## config.mk

```make
export PLATFORM = asap7
export DESIGN_NAME = conv1_frame_feeder_flat
export DESIGN_NICKNAME = d
export VERILOG_FILES = /design/src/rtl/conv1_frame_feeder_if.sv /design/src/rtl/conv1_frame_feeder.sv /design/src/flat_wrapper.sv
export SDC_FILE = /design/constraint.sdc
export NUM_CORES = 1
export LEC_CHECK = 0
export BUFFER_PORTS_ARGS = -buffer_cell BUFx2_ASAP7_75t_R
export CAP_MARGIN = 20
export CELL_PAD_IN_SITES_DETAIL_PLACEMENT = 2
export CELL_PAD_IN_SITES_GLOBAL_PLACEMENT = 2
export CORE_ASPECT_RATIO = 1.4
export CORE_MARGIN = 1
export CORE_UTILIZATION = 42
export CORNER = TC
export CTS_CLUSTER_SIZE = 25
export DETAILED_ROUTE_END_ITERATION = 8
export GPL_TIMING_DRIVEN = 0
export PLACE_DENSITY_LB_ADDON = 0.1
export SLEW_MARGIN = 10
export SYNTH_ARGS = -nofsm -noshare
export SYNTH_HDL_FRONTEND = slang
export SYNTH_SLANG_ARGS = --single-unit
```

## constraint.sdc

```tcl
# times in ps, capacitances in fF
create_clock -name clk -period 620 [get_ports clk]
set_clock_uncertainty 5 [all_clocks]
set_input_delay 186 -clock clk [delete_from_list [all_inputs] [get_ports clk]]
set_output_delay 186 -clock clk [all_outputs]
set_load 2 [all_outputs]
```

## src/rtl/conv1_frame_feeder_if.sv

```systemverilog
// Shared-address BRAM read port plus the CONV1 sample stream, grouped for conv1_frame_feeder.
// master = feeder side, slave = BRAM/CONV1 side.
interface conv1_frame_feeder_if #(
  parameter int DATA_W = 16,
  parameter int ADDR_W = 7
);
  logic              mem_en;
  logic [ADDR_W-1:0] mem_addr;
  logic [DATA_W-1:0] mem_i;
  logic [DATA_W-1:0] mem_q;

  logic [DATA_W-1:0] dout_i;
  logic [DATA_W-1:0] dout_q;
  logic              dout_valid;
  logic              dout_ready;
  logic              dout_last;

  modport master (
    output mem_en, mem_addr,
    input  mem_i, mem_q,
    output dout_i, dout_q, dout_valid, dout_last,
    input  dout_ready
  );

  modport slave (
    input  mem_en, mem_addr,
    output mem_i, mem_q,
    input  dout_i, dout_q, dout_valid, dout_last,
    output dout_ready
  );
endinterface

```

## src/rtl/conv1_frame_feeder.sv

```systemverilog
// Reads one frame of I/Q samples from the CONV1 input BRAMs (1-cycle latency) into CONV1's stream input.
// Optional: define CONV1_FEEDER_AUTO_RESTART_EN to stream frames back to back after one start.
module conv1_frame_feeder #(
  parameter int DATA_W    = 16,
  parameter int ADDR_W    = 7,
  parameter int FRAME_LEN = 128
) (
  input  logic                 clk,
  input  logic                 rst_n,
  input  logic                 start,
  output logic                 busy,
  output logic                 done,
  conv1_frame_feeder_if.master bus
);
  localparam int                CNT_W     = $clog2(FRAME_LEN + 1);
  localparam logic [CNT_W-1:0]  LAST_IDX  = CNT_W'(FRAME_LEN - 1);
  localparam logic [ADDR_W-1:0] LAST_ADDR = ADDR_W'(FRAME_LEN - 1);

  typedef enum logic [1:0] {IDLE, FETCH, DRAIN} state_t;

  typedef struct packed {
    logic [DATA_W-1:0] i;
    logic [DATA_W-1:0] q;
    logic              last;
  } entry_t;

  state_t            state_q, state_d;
  logic [CNT_W-1:0]  rd_cnt_q, rd_cnt_d;
  logic [ADDR_W-1:0] addr_q, addr_d;
  logic              done_q, done_d;
  logic              inflight_q, inflight_last_q;

  entry_t            buf_q [2];
  logic              wr_ptr_q, rd_ptr_q;
  logic [1:0]        buf_cnt_q, buf_cnt_d;

  entry_t            head;
  logic              push, pop, space_ok, can_read, mem_en, read_last;
  logic [CNT_W-1:0]  rd_idx;

  assign head = buf_q[rd_ptr_q];
  assign push = inflight_q;
  assign pop  = (buf_cnt_q != 2'd0) && bus.dout_ready;

  // Occupancy after the in-flight read lands; a new read only fits if it stays below 2.
  assign space_ok = ({1'b0, buf_cnt_q} + {2'b00, inflight_q} - {2'b00, pop}) < 3'd2;

`ifdef CONV1_FEEDER_AUTO_RESTART_EN
  assign can_read = (state_q == FETCH) || (state_q == DRAIN);
`else
  assign can_read = (state_q == FETCH);
`endif

  assign mem_en    = can_read && space_ok;
  // A read issued from DRAIN is the first read of the next frame.
  assign rd_idx    = (state_q == DRAIN) ? '0 : rd_cnt_q;
  assign read_last = (rd_idx == LAST_IDX);

  // NOTE: every variable gets a default first so no path can infer a latch.
  always_comb begin
    state_d  = state_q;
    rd_cnt_d = rd_cnt_q;
    addr_d   = addr_q;
    done_d   = pop && head.last;
    case (state_q)
      IDLE: begin
        if (start) begin
          state_d  = FETCH;
          rd_cnt_d = '0;
          addr_d   = '0;
        end
      end
      FETCH, DRAIN: begin
        if (mem_en) begin
          rd_cnt_d = read_last ? '0 : rd_idx + CNT_W'(1);
          addr_d   = (addr_q == LAST_ADDR) ? '0 : addr_q + ADDR_W'(1);
          state_d  = read_last ? DRAIN : FETCH;
        end
`ifndef CONV1_FEEDER_AUTO_RESTART_EN
        if ((state_q == DRAIN) && done_d) begin
          state_d = IDLE;
        end
`endif
      end
      default: state_d = IDLE;
    endcase
  end

  always_comb begin
    buf_cnt_d = buf_cnt_q;
    case ({push, pop})
      2'b10:   buf_cnt_d = buf_cnt_q + 2'd1;
      2'b01:   buf_cnt_d = buf_cnt_q - 2'd1;
      default: buf_cnt_d = buf_cnt_q;
    endcase
  end

  // NOTE: non-blocking assignments so every register samples pre-edge values.
  always_ff @(posedge clk or negedge rst_n) begin
    if (!rst_n) begin
      state_q         <= IDLE;
      rd_cnt_q        <= '0;
      addr_q          <= '0;
      done_q          <= 1'b0;
      inflight_q      <= 1'b0;
      inflight_last_q <= 1'b0;
    end else begin
      state_q         <= state_d;
      rd_cnt_q        <= rd_cnt_d;
      addr_q          <= addr_d;
      done_q          <= done_d;
      inflight_q      <= mem_en;
      inflight_last_q <= mem_en && read_last;
    end
  end

  // NOTE: buffer storage is reset as well so dout_i/dout_q read 0 straight out of reset.
  always_ff @(posedge clk or negedge rst_n) begin
    if (!rst_n) begin
      for (int k = 0; k < 2; k++) begin
        buf_q[k] <= '0;
      end
      wr_ptr_q  <= 1'b0;
      rd_ptr_q  <= 1'b0;
      buf_cnt_q <= 2'd0;
    end else begin
      if (push) begin
        buf_q[wr_ptr_q] <= {bus.mem_i, bus.mem_q, inflight_last_q};
        wr_ptr_q        <= ~wr_ptr_q;
      end
      if (pop) begin
        rd_ptr_q <= ~rd_ptr_q;
      end
      buf_cnt_q <= buf_cnt_d;
    end
  end

  assign busy           = (state_q != IDLE);
  assign done           = done_q;
  assign bus.mem_en     = mem_en;
  assign bus.mem_addr   = addr_q;
  assign bus.dout_i     = head.i;
  assign bus.dout_q     = head.q;
  assign bus.dout_last  = head.last;
  assign bus.dout_valid = (buf_cnt_q != 2'd0);
endmodule

```

## src/flat_wrapper.sv

```systemverilog
// flat-port wrapper written by rule: the top's interface ports become plain ports
module conv1_frame_feeder_flat 
#(
  parameter int DATA_W    = 16,
  parameter int ADDR_W    = 7,
  parameter int FRAME_LEN = 128
)
  (clk, rst_n, start, busy, done, bus_mem_en, bus_mem_addr, bus_mem_i, bus_mem_q, bus_dout_i, bus_dout_q, bus_dout_valid, bus_dout_last, bus_dout_ready);
  conv1_frame_feeder_if #(.DATA_W(DATA_W), .ADDR_W(ADDR_W)) bus_i ();
  input  logic clk;
  input  logic rst_n;
  input  logic start;
  output logic busy;
  output logic done;
  output wire logic [$bits(bus_i.mem_en)-1:0] bus_mem_en;
  output wire logic [$bits(bus_i.mem_addr)-1:0] bus_mem_addr;
  input wire logic [$bits(bus_i.mem_i)-1:0] bus_mem_i;
  input wire logic [$bits(bus_i.mem_q)-1:0] bus_mem_q;
  output wire logic [$bits(bus_i.dout_i)-1:0] bus_dout_i;
  output wire logic [$bits(bus_i.dout_q)-1:0] bus_dout_q;
  output wire logic [$bits(bus_i.dout_valid)-1:0] bus_dout_valid;
  output wire logic [$bits(bus_i.dout_last)-1:0] bus_dout_last;
  input wire logic [$bits(bus_i.dout_ready)-1:0] bus_dout_ready;
  assign bus_mem_en = bus_i.mem_en;
  assign bus_mem_addr = bus_i.mem_addr;
  assign bus_i.mem_i = bus_mem_i;
  assign bus_i.mem_q = bus_mem_q;
  assign bus_dout_i = bus_i.dout_i;
  assign bus_dout_q = bus_i.dout_q;
  assign bus_dout_valid = bus_i.dout_valid;
  assign bus_dout_last = bus_i.dout_last;
  assign bus_i.dout_ready = bus_dout_ready;
  conv1_frame_feeder #(.DATA_W(DATA_W), .ADDR_W(ADDR_W), .FRAME_LEN(FRAME_LEN)) u_core (.clk(clk), .rst_n(rst_n), .start(start), .busy(busy), .done(done), .bus(bus_i));
endmodule
```

## asap7_excerpts/config.mk

```make
# From asap7/config.mk (excerpt)
# A value set with ?= is a default, which the design's own settings replace.
export DONT_USE_CELLS          = *x1p*_ASAP7* *xp*_ASAP7*
export DONT_USE_CELLS          += SDF* ICG*
export IO_PLACER_H             ?= M4
export IO_PLACER_V             ?= M5
export MIN_ROUTING_LAYER       ?= M2
export MIN_CLK_ROUTING_LAYER   ?= M4
export MAX_ROUTING_LAYER       ?= M7
```

## asap7_excerpts/tech.lef

```lef
# From asap7/lef/asap7_tech_1x_201209.lef (excerpt)
LAYER M2
  TYPE ROUTING ;
  DIRECTION HORIZONTAL ;
  WIDTH 0.018 ;
  PITCH 0.045 0.036 ;
END M2
LAYER M3
  TYPE ROUTING ;
  DIRECTION VERTICAL ;
  PITCH 0.036 ;
  WIDTH 0.018 ;
END M3
LAYER M4
  TYPE ROUTING ;
  DIRECTION HORIZONTAL ;
  PITCH 0.048 ;
  WIDTH 0.024 ;
END M4
LAYER M5
  TYPE ROUTING ;
  DIRECTION VERTICAL ;
  PITCH 0.048 ;
  WIDTH 0.024 ;
END M5
LAYER M6
  TYPE ROUTING ;
  DIRECTION HORIZONTAL ;
  PITCH 0.064 ;
  WIDTH 0.032 ;
END M6
LAYER M7
  TYPE ROUTING ;
  DIRECTION VERTICAL ;
  PITCH 0.064 ;
  WIDTH 0.032 ;
  TYPE ROUTING ;
  DIRECTION VERTICAL ;
END M7
# From asap7/lef/asap7sc7p5t_28_R_1x_220121a.lef (excerpt)
SITE asap7sc7p5t
  CLASS CORE ;
  SIZE 0.054 BY 0.270 ;
END asap7sc7p5t
```

## asap7_excerpts/setRC.tcl

```tcl
# From asap7/setRC.tcl (excerpt)
# kohm/um and fF/um, for estimates until the routed wires are extracted.
set_layer_rc -layer M2 -resistance 4.62311E-02 -capacitance 1.84542E-01
set_layer_rc -layer M3 -resistance 3.63251E-02 -capacitance 1.53955E-01
set_layer_rc -layer M4 -resistance 2.03083E-02 -capacitance 1.89434E-01
set_layer_rc -layer M5 -resistance 1.93005E-02 -capacitance 1.71593E-01
set_layer_rc -layer M6 -resistance 1.18619E-02 -capacitance 1.76146E-01
set_layer_rc -layer M7 -resistance 1.25311E-02 -capacitance 1.47030E-01
set_wire_rc -signal -resistance 3.23151E-02 -capacitance 1.73323E-01
set_wire_rc -clock -resistance 5.13971E-02 -capacitance 1.44549E-01
```

## asap7_excerpts/cells.lib

```liberty
/* Parts of the Liberty data used for synthesis and timing (excerpt, values as in the source). It
   holds, for a selection of cell families, the type with the most total area after synthesis of the
   first run. It also covers part of the worst setup path after layout of the first run. Delay
   tables are given for some arcs of that path. The other tables are samples, cut to their first
   index points. All files have the units and conditions of the first. Other cells, attributes and
   tables are omitted. */
/* asap7/lib/NLDM/asap7sc7p5t_AO_RVT_TT_nldm_211120.lib.gz */
library (asap7sc7p5t_AO_RVT_TT_nldm_211120) {
  delay_model : table_lookup;
  capacitive_load_unit (1,ff);
  leakage_power_unit : "1pW";
  time_unit : "1ps";
  voltage_unit : "1V";
  input_threshold_pct_fall : 50;
  input_threshold_pct_rise : 50;
  nom_temperature : 25;
  nom_voltage : 0.7;
  output_threshold_pct_fall : 50;
  output_threshold_pct_rise : 50;
  slew_lower_threshold_pct_fall : 10;
  slew_lower_threshold_pct_rise : 10;
  slew_upper_threshold_pct_fall : 90;
  slew_upper_threshold_pct_rise : 90;
  operating_conditions (PVT_0P7V_25C) {
    process : 1;
    temperature : 25;
    voltage : 0.7;
  }
  cell (AO21x1_ASAP7_75t_R) {
    area : 0.08748;
    leakage_power () {
      value : 121.333;
    }
    pin (Y) {
      direction : output;
      function : "(A1 * A2) + (B)";
    }
    pin (A1) {
      direction : input;
      capacitance : 0.556025;
    }
    pin (A2) {
      direction : input;
      capacitance : 0.57002;
    }
    pin (B) {
      direction : input;
      capacitance : 0.570737;
    }
  }
}
/* asap7/lib/NLDM/asap7sc7p5t_INVBUF_RVT_TT_nldm_220122.lib.gz */
library (asap7sc7p5t_INVBUF_RVT_TT_nldm_211120) {
  lu_table_template (delay_template_7x7_x1) {
    variable_1 : input_net_transition;
    variable_2 : total_output_net_capacitance;
  }
  cell (BUFx2_ASAP7_75t_R) {
    area : 0.0729;
    leakage_power () {
      value : 136.426;
    }
    pin (Y) {
      direction : output;
      function : "A";
    }
    pin (A) {
      direction : input;
      capacitance : 0.534279;
    }
  }
  cell (BUFx6f_ASAP7_75t_R) {
    area : 0.1458;
    pin (Y) {
      direction : output;
      function : "A";
      timing () {
        related_pin : "A";
        timing_sense : positive_unate;
        timing_type : combinational;
        cell_fall (delay_template_7x7_x1) {
          index_1 ("5, 10, 20, 40, 80, 160, 320");
          index_2 ("2.88, 5.76, 11.52, 23.04, 46.08, 92.16, 184.32");
          values ( \
            "15.8558, 18.1043, 21.8641, 28.5753, 41.4033, 66.7055, 117.228", \
            "17.6858, 19.9362, 23.7036, 30.4251, 43.2495, 68.5685, 119.083", \
            "21.2604, 23.4789, 27.2467, 33.9522, 46.7578, 72.028, 122.543", \
            "27.2737, 29.6023, 33.501, 40.2615, 53.0502, 78.4474, 128.971", \
            "35.5785, 38.1133, 42.1747, 49.1103, 61.9839, 87.2891, 137.748", \
            "46.8189, 49.6562, 54.0969, 61.3466, 74.2953, 99.6163, 150.213", \
            "62.2754, 65.5446, 70.569, 78.3292, 91.6669, 116.761, 167" \
          );
        }
      }
    }
    pin (A) {
      direction : input;
      capacitance : 1.20287;
    }
  }
}
/* asap7/lib/NLDM/asap7sc7p5t_SEQ_RVT_TT_nldm_220123.lib */
library (asap7sc7p5t_SEQ_RVT_TT_nldm_220123) {
  power_lut_template (passive_power_template_7x1) {
    variable_1 : input_transition_time;
  }
  cell (DFFASRHQNx1_ASAP7_75t_R) {
    area : 0.37908;
    leakage_power () {
      value : 288.555;
    }
    pin (QN) {
      direction : output;
      function : "IQN";
    }
    pin (CLK) {
      direction : input;
      capacitance : 0.462899;
      internal_power () {
        when : "(!D * !RESETN * !SETN * !QN)";
        rise_power (passive_power_template_7x1) {
          index_1 ("5, 10, 20");
          values ( \
            "0.267014, 0.264108, 0.259228" \
          );
        }
      }
    }
    pin (D) {
      direction : input;
      capacitance : 0.561679;
    }
    pin (RESETN) {
      direction : input;
      capacitance : 0.73979;
    }
    pin (SETN) {
      direction : input;
      capacitance : 1.07945;
    }
    ff (IQN,IQNN) {
      clear : "!SETN";
      clocked_on : "CLK";
      next_state : "!D";
      preset : "!RESETN";
    }
  }
}
/* asap7/lib/NLDM/asap7sc7p5t_SIMPLE_RVT_TT_nldm_211120.lib.gz */
library (asap7sc7p5t_SIMPLE_RVT_TT_nldm_211120) {
  lu_table_template (delay_template_7x7_x1) {
    variable_1 : input_net_transition;
    variable_2 : total_output_net_capacitance;
  }
  cell (AND2x2_ASAP7_75t_R) {
    area : 0.08748;
    leakage_power () {
      value : 149.786;
    }
    pin (Y) {
      direction : output;
      function : "(A * B)";
    }
    pin (A) {
      direction : input;
      capacitance : 0.483326;
    }
    pin (B) {
      direction : input;
      capacitance : 0.526322;
    }
  }
  cell (AND2x4_ASAP7_75t_R) {
    area : 0.1458;
    pin (Y) {
      direction : output;
      function : "(A * B)";
      timing () {
        related_pin : "B";
        timing_sense : positive_unate;
        timing_type : combinational;
        cell_fall (delay_template_7x7_x1) {
          index_1 ("5, 10, 20, 40, 80, 160, 320");
          index_2 ("2.88, 5.76, 11.52, 23.04, 46.08, 92.16, 184.32");
          values ( \
            "18.3162, 21.3482, 26.6195, 36.3017, 55.1706, 92.8013, 167.824", \
            "19.9531, 23.0185, 28.2811, 37.9827, 56.8738, 94.4759, 169.524", \
            "23.5853, 26.6441, 31.7598, 41.4438, 60.4536, 98.0235, 173.079", \
            "29.9107, 33.0329, 38.357, 48.0821, 66.9339, 104.49, 179.53", \
            "38.7101, 42.114, 47.6299, 57.5061, 76.3985, 113.999, 188.973", \
            "51.1006, 54.7865, 60.7765, 70.838, 89.8479, 127.557, 202.445", \
            "68.4431, 72.7594, 79.2852, 89.8106, 108.917, 146.392, 221.453" \
          );
        }
      }
    }
    pin (A) {
      direction : input;
      capacitance : 1.02282;
    }
    pin (B) {
      direction : input;
      capacitance : 0.986417;
    }
  }
  cell (NOR2x1_ASAP7_75t_R) {
    area : 0.08748;
    leakage_power () {
      value : 82.0628;
    }
    pin (Y) {
      direction : output;
      function : "(!A * !B)";
    }
    pin (A) {
      direction : input;
      capacitance : 1.00136;
    }
    pin (B) {
      direction : input;
      capacitance : 1.01718;
    }
  }
}
```

The excerpt's cells in the synthesized netlist of the first run
{"cell_type": "DFFASRHQNx1", "n": 90, "area_um2": 34.117}
{"cell_type": "AO21x1", "n": 72, "area_um2": 6.299}
{"cell_type": "NOR2x1", "n": 67, "area_um2": 5.861}
{"cell_type": "AND2x2", "n": 37, "area_um2": 3.237}
{"cell_type": "BUFx2", "n": 18, "area_um2": 1.312}
{"cell_type": "BUFx6f", "n": 2, "area_um2": 0.292}
{"cell_type": "AND2x4", "n": 1, "area_um2": 0.146}
{"cell_type": "other types (31)", "n": 137, "area_um2": 13.909}
{"cell_type": "total", "n": 424, "area_um2": 65.173}

Worst setup path after layout of the first run, arc by arc
With extracted wires. A load is pins plus wire; the timer also models wire resistance, so a delay can differ from the table's value at that load.
{"block": "layout_launch", "kind": "input port to output port", "port_arrival_ps": 186.0}
{"cell_type": "BUFx2", "arc": "A->Y", "edges": "fall->fall", "wire_delay_in_ps": 0.1, "input_transition_ps": 0.2, "fanout": 4, "load_cap_fF": 3.46, "arc_delay_ps": 20.7, "t_out_ps": 206.8}
{"cell_type": "OA21x2", "arc": "A2->Y", "edges": "fall->fall", "wire_delay_in_ps": 0.4, "input_transition_ps": 16.8, "fanout": 2, "load_cap_fF": 1.94, "arc_delay_ps": 28.4, "t_out_ps": 235.6}
{"cell_type": "AO21x2", "arc": "B->Y", "edges": "fall->fall", "wire_delay_in_ps": 0.2, "input_transition_ps": 13.2, "fanout": 3, "load_cap_fF": 2.99, "arc_delay_ps": 31.0, "t_out_ps": 266.7}
{"cell_type": "BUFx6f", "arc": "A->Y", "edges": "fall->fall", "wire_delay_in_ps": 0.5, "input_transition_ps": 17.8, "fanout": 10, "load_cap_fF": 7.44, "arc_delay_ps": 23.3, "t_out_ps": 290.6}
{"cell_type": "AND2x4", "arc": "B->Y", "edges": "fall->fall", "wire_delay_in_ps": 0.5, "input_transition_ps": 14.2, "fanout": 7, "load_cap_fF": 5.56, "arc_delay_ps": 24.2, "t_out_ps": 315.3}
{"cell_type": "BUFx2", "arc": "A->Y", "edges": "fall->fall", "wire_delay_in_ps": 0.5, "input_transition_ps": 14.6, "fanout": 1, "load_cap_fF": 2.19, "arc_delay_ps": 23.3, "t_out_ps": 339.1}
{"block": "layout_path_end", "t_arrival_ps": 339.4, "t_required_ps": 429.0, "path_slack_ps": 89.6}

==> flow_summary.yaml, run 1 <==
status:
  status: "complete, no violations"
worst_setup_path:
  required_ps: 429
  path_class: "in -> out"
  cp.arrival_ps: 339
  crit_fanout: 10
  path_cells: "BUFx2 > OA21x2 > AO21x2 > BUFx6f > AND2x4 > BUFx2"
  crit_buf_inv: 3
  ff2ff_setup_slack_ps: 359
  crit_path_frequent_cell: "BUFx2"
  critPathTopFamily: "buffers and inverters"
  critPathSlowestCell: "AO21x2"
  worstSetupStartpointType: "primary input"
  crit_path_end_kind: "output port"
  max_stage_delay_ps: 31
synth:
  synth_top_area_share_pct: 52.3
  synth_ff_type: "DFFASRHQNx1"
  yosysMostFrequentCell: "DFFASRHQNx1"
  async_reset_ff_share_pct: 100
  synth.cell_area_sq_um: 65.2
  yosysUniqueCellTypes: 38
  yosysSeqAreaShare_pct: 52.3
  synthCells: 424
  ys_ff_latch: 90
  syn_avg_cell_area_sq_um: 0.154
  synth_top_cells_by_count: "DFFASRHQNx1 (90), AO21x1 (72), NOR2x1 (67)"
  yosysWarningCount: 1
  synth_top_cell_by_area: "DFFASRHQNx1"
  synthTopCellsByArea: "DFFASRHQNx1 (52%), AO21x1 (9.7%), NOR2x1 (9.0%), AOI21x1 (6.3%), AND2x2 (5.0%)"
clocking:
  cts_setup_buffers: 0
  cts_root_buf: "BUFx4"
  ctsHtreeMaxLevel: 3
  cts_resized: 0
  cts_made_buffers: 9
  ctsHoldBuffers: 0
  cts.sink_count: 90
  cts_tree: "done"
  clkSlewWorstSetupHoldPaths_ps: 27
  clk_latency_ps: 66
  clockBufferDepth: 2
drt:
  ant_nets: 0
  wl_per_cell_microns: 2.12
  drt-total-wl_microns: 1520
  viasPerCell: 6.35
  first_pass_iters: 3
  remaining_drc_errors: 0
  vias: 4556
  drt_iter0_markers: 62
timing:
  setup_viol: 0
  fin_crit_ps: 530
  rsz0062_at_grt: "no"
  tightest_slew_ps: 89.7
  drv_slew: 0
  hold_viol: 0
  clock.fmax_mhz: 1890
  setup_tns_ps: 0
  relSlewSlack_pct: 72.0
  fin_crit_sh_pct: 85.5
floorplan:
  die_y_microns: 16.7
  rows: 54
  core-area_sq_um: 153
  fp.dieW_microns: 12.5
  start_util_pct: 42.7
  io_pins: 80
  dieArea_sq_um: 210
finish:
  multi_input_area_sq_um: 27.9
  post-route-util_pct: 52.6
  finalNetCount: 641
  areaGrowthSynthToFinish_pct: 23.3
  drive_gt1_share_pct: 30.5
  final_cells: 718
  n_fill_cell: 1067
  layout.area.seq_sq_um: 34.1
  post-route-cell-area_sq_um: 80.4
  diodes: 0
place:
  globalplace.congestion: 0.529
  placed_cells: 702
  port_buffers: 79
  dpl-instance-area_sq_um: 78.7
  hpwlAfterDp_microns: 1150
global_routing:
  overflow: 0
  grt_pass1_wl_microns: 2450
  grt_max_degree: 41
  track_usage_pct: 9.27
  grt_pass1_vias: 4743
power_and_ir_drop:
  cellPowerDensity_nw_per_um2: 12300
  p_leak_nw: 49.5
  ir_drop_uv: 4240
worst_hold_path:
  hold_class: "reg -> reg"
flow_run:
  maxCapViolations: 0
==> placed cells by master, fill, tap and decap left out, types with 3 or more instances in the layout <==
cell	count
XOR2x2	3
BUFx3	5
AOI21x1	35
NOR2x1	67
BUFx2	97
OR4x1	3
AO32x1	3
AO221x1	3
AND3x1	7
INVx5	3
OA21x2	6
DFFASRHQNx1	90
OR3x1	9
AND2x2	37
BUFx4	9
TIEHIx1	90
AO21x1	72
NAND2x1	8
INVx1	23
AND4x1	3
OA211x2	6
==> metal layers <==
| layer | global-route usage (%) | vias to the layer above | wire length (microns) |
|---|---|---|---|
| M3 | 20.9 | 215 | 850 |
| M6 | 0 | 0 | 0 |
| M4 | 2.12 | 55 | 96 |
| M1 | - | 1698 | - |
| M7 | 0 | - | 0 |
| M5 | 2.75 | 0 | 50 |
| M2 | 19.1 | 2588 | 525 |
==> layout make-up <==
class | count | share of cell area [%]
Buffer | 25 | 2.58
Clock buffer | 11 | 1.45
Clock inverter | 5 | 0.580
Inverter | 24 | 1.34
Multi-Input combinational cell | 284 | 34.7
Sequential cell | 90 | 42.4
Tap cell | 108 | 3.92
Tie cell | 90 | 4.90
Timing Repair Buffer | 81 | 8.13
==> power breakdown <==
group          internal (mW)  leakage [nW]  switching [mW]
Combinational          0.255          32.1           0.280
Sequential             0.283          15.4          0.0725
Clock                 0.0377          1.94          0.0614
Total                  0.576          49.5           0.414
==> cell families after synthesis <==
kind of cell           count (synthesis)  share of synthesized area [%]
AND/OR/NAND/NOR                      146                           20.5
AO/OA/AOI/OAI                        133                           21.1
XOR/XNOR                               5                           1.23
flip-flops                            90                           52.3
other                                  1                         0.0671
buffers and inverters                 49                           4.83
==> worst register-to-register path, stage delays in order, from the launching register on <==
cell         delay, ps
DFFASRHQNx1         64
BUFx6f              26
AO21x1              29
AOI21x1             37
OA21x2              49
AO221x1             34
==> final timing paths <==
path,endpoint,cells past startpoint,startpoint
worst max-delay path,bus_mem_en,6,bus_dout_ready
worst min-delay path,u_core.rd_cnt_q[7]$_DFFE_PN0P_,1,u_core.rd_cnt_q[7]$_DFFE_PN0P_
worst min register to register,u_core.rd_cnt_q[7]$_DFFE_PN0P_,1,u_core.rd_cnt_q[7]$_DFFE_PN0P_
min in group asynchronous,u_core.buf_q[52]$_DFFE_PN0P_,1,rst_n
worst max register to register,u_core.rd_cnt_q[4]$_DFFE_PN0P_,5,u_core.inflight_q$_DFF_PN0_
max in group asynchronous,u_core.bus.mem_addr[0]$_DFFE_PN0P_,2,rst_n
==> flip-flops by register name, indices dropped and copies added (netlist names) <==
register and flops:
u_core.rd_cnt_q 8, u_core.bus.mem_addr 7, u_core.inflight_last_q 1, u_core.buf_q 66, u_core.inflight_q 1, u_core.done 1
u_core.wr_ptr_q 1, u_core.buf_cnt_q 2, u_core.state_q 2, u_core.rd_ptr_q 1
==> stage by stage <==
| stage | hold WS [ps] | setup WS (ps) | power, mW |
|---|---|---|---|
| after floorplan | 48.3 | 147 | 0.763 |
| after global placement | 51.2 | 90.2 | 0.887 |
| after detailed placement | 51.9 | 90.3 | 0.902 |
| after CTS | 50.9 | 89.4 | 0.999 |
| after global routing | 51.9 | 83.8 | 1.03 |
| final | 50.9 | 89.6 | 0.989 |
(Power assumes the default switching activity.)
==> run 2, diff against run 1 <==
- CELL_PAD_IN_SITES_DETAIL_PLACEMENT: 2 -> unset
- CELL_PAD_IN_SITES_GLOBAL_PLACEMENT: 2 -> unset
- CORE_UTILIZATION: 42 -> 45
- PLACE_DENSITY: unset -> 0.67
- PLACE_DENSITY_LB_ADDON: 0.1 -> unset
==> run 2 against run 1 <==
  * Worst setup slack improved by 0.18 ps
  * Sequential power barely moved
  * Cell count fell by 0.56%
  * Wire length fell by 11%
  * Die area fell by 5.8%
  * Combinational power fell by 0.9%
  * Register-to-register slack got worse by 4 ps
  * First-iteration DRC count rose by 97%
  * Clock power rose by 10%
==> flow_summary.yaml, run 2 (synthesis gave the netlist of run 1 again) <==
worst_setup_path:
  crit_path_frequent_cell: "BUFx2"
  worstSetupStartpointType: "primary input"
  required_ps: 429
  critPathSlowestCell: "AO21x2"
  path_cells: "BUFx2 > OA21x2 > AO21x2 > BUFx6f > AND2x4 > BUFx2"
  cp.arrival_ps: 339
  max_stage_delay_ps: 31
  path_class: "in -> out"
  crit_path_end_kind: "output port"
  crit_fanout: 10
global_routing:
  grt_max_degree: 37
  grt_pass1_vias: 4415
  grt_pass1_wl_microns: 2180
  track_usage_pct: 8.62
  overflow: 0
clocking:
  clk_latency_ps: 66
  clkSlewWorstSetupHoldPaths_ps: 28
  cts_tree: "done"
  cts_made_buffers: 9
  cts_setup_buffers: 0
  cts_resized: 0
  ctsHoldBuffers: 0
  cts.sink_count: 90
  cts_root_buf: "BUFx4"
  clockBufferDepth: 2
  ctsHtreeMaxLevel: 3
power_and_ir_drop:
  p_leak_nw: 49.7
  p_seq_share_pct: 35.7
  p_switching_mw: 0.410
  sw_frac_of_total_pct: 41.3
  combPwrFrac_pct: 53.4
  p_int_mw: 0.583
  pwr-share-clk_pct: 10.9
  ir_drop_uv: 3910
  cellPowerDensity_nw_per_um2: 12400
place:
  pre_cts_slack_ps: 91.9
  hpwlAfterDp_microns: 1010
  port_buffers: 79
  globalplace.congestion: 0.539
  placed_cells: 698
finish:
  areaGrowthSynthToFinish_pct: 23.3
  diodes: 0
  drive_gt1_share_pct: 30.5
  largest-register: "u_core.buf_q"
  final_common_cell: "BUFx2"
  mostFrequentLayoutCells: "BUFx2 (96), DFFASRHQNx1 (90), TIEHIx1 (90), AO21x1 (72), NOR2x1 (67)"
  largest_reg_flops: 66
  finalNetCount: 641
  final_cells: 714
drt:
  route.m3.wl_microns: 742
  wl_per_cell_microns: 1.91
  vias: 4529
  first_pass_iters: 4
  m4_wirelength_microns: 107
  ant_nets: 0
  viasPerCell: 6.34
  drt-total-wl_microns: 1360
  drt_iter0_markers: 122
  wirelength_m2_microns: 457
  remaining_drc_errors: 0
timing:
  drv_slew: 0
  setup_viol: 0
  relSlewSlack_pct: 70.6
  tightest_slew_ps: 94.1
  fin_crit_sh_pct: 85.5
  fin_ws_ps: 89.8
  clock.fmax_mhz: 1890
  setup_tns_ps: 0
  fin_crit_ps: 530
  rsz0062_at_grt: "no"
  hold_viol: 0
floorplan:
  core-area_sq_um: 142
  start_util_pct: 46.0
  dieArea_sq_um: 198
  die_y_microns: 16.2
  fp.dieW_microns: 12.2
  rows: 52
  io_pins: 80
status:
  status: "complete, no violations"
worst_hold_path:
  hold_class: "reg -> reg"
flow_run:
  maxCapViolations: 0
run 2: changes by cell type in the layout (fill, tap and decap cells not counted):
cell | before | now
BUFx10 | 0 | 2
BUFx16f | 1 | 2
BUFx2 | 97 | 96
BUFx24 | 1 | 0
BUFx8 | 1 | 0
INVx3 | 2 | 1
INVx5 | 3 | 1
INVx6 | 0 | 3
run 2: metrics by stage:
step | area [sq um] | power, mW | hold WS, ps | util [%]
2_1_floorplan | 69.1 | 0.763 | 48.3 | -
3_3_place_gp | 77.9 | 0.885 | 51.0 | 54.9
3_5_place_dp | 78.5 | 0.893 | 50.7 | 55.4
4_1_cts | 80.4 | 1.00 | 49.5 | 56.7
5_1_grt | 80.4 | 1.03 | 50.4 | 56.7
6_report | 80.4 | 0.993 | 50.9 | 56.7
run 2: worst max-delay path: cells and delay by family:
family,cells,cell delay (ps)
buffers and inverters,3,68
AND/OR/NAND/NOR,1,24
AO/OA/AOI/OAI,2,59
run 2: power by group through the flow:
stage	registers [mW]	clock network [mW]	logic, mW
after global routing	0.359	0.115	0.558
after CTS	0.354	0.111	0.535
after floorplan	0.350	0	0.413
after global placement	0.358	0	0.527
after detailed placement	0.359	0	0.533
final	0.354	0.109	0.530
run 2: worst paths after layout:
path / from / cells past startpoint / slack [ps] / end
min in group asynchronous: rst_n / 1 / 116 / u_core.buf_q[49]$_DFFE_PN0P_
setup / recovery: bus_dout_ready / 6 / 90 / bus_mem_en
hold reg to reg: u_core.inflight_last_q$_DFF_PN0_ / 1 / 51 / u_core.buf_q[0]$_DFFE_PN0P_
setup reg to reg: u_core.inflight_q$_DFF_PN0_ / 5 / 355 / u_core.rd_cnt_q[6]$_DFFE_PN0P_
max in group asynchronous: rst_n / 3 / 378 / u_core.state_q[1]$_DFFE_PN0P_
hold / removal: u_core.inflight_last_q$_DFF_PN0_ / 1 / 51 / u_core.buf_q[0]$_DFFE_PN0P_
run 2: area by class of cell:
type | instances | area [sq um]
Buffer | 25 | 2.07
Clock buffer | 11 | 1.33
Clock inverter | 5 | 0.539
Fill cell | 804 | 61.4
Inverter | 24 | 1.08
Multi-Input combinational cell | 284 | 27.9
Sequential cell | 90 | 34.1
Tap cell | 104 | 3.03
Tie cell | 90 | 3.94
Timing Repair Buffer | 81 | 6.42
run 2: per-layer routing:
metal / up-vias / global-route usage (%) / part of all wire (%)
M2: 2530 / 17.8 / 34
M5: 0 / 3.08 / 4.0
M1: 1698 / - / -
M7: - / 0 / 0
M3: 247 / 19.0 / 55
M6: 0 / 0 / 0
M4: 54 / 2.10 / 7.9
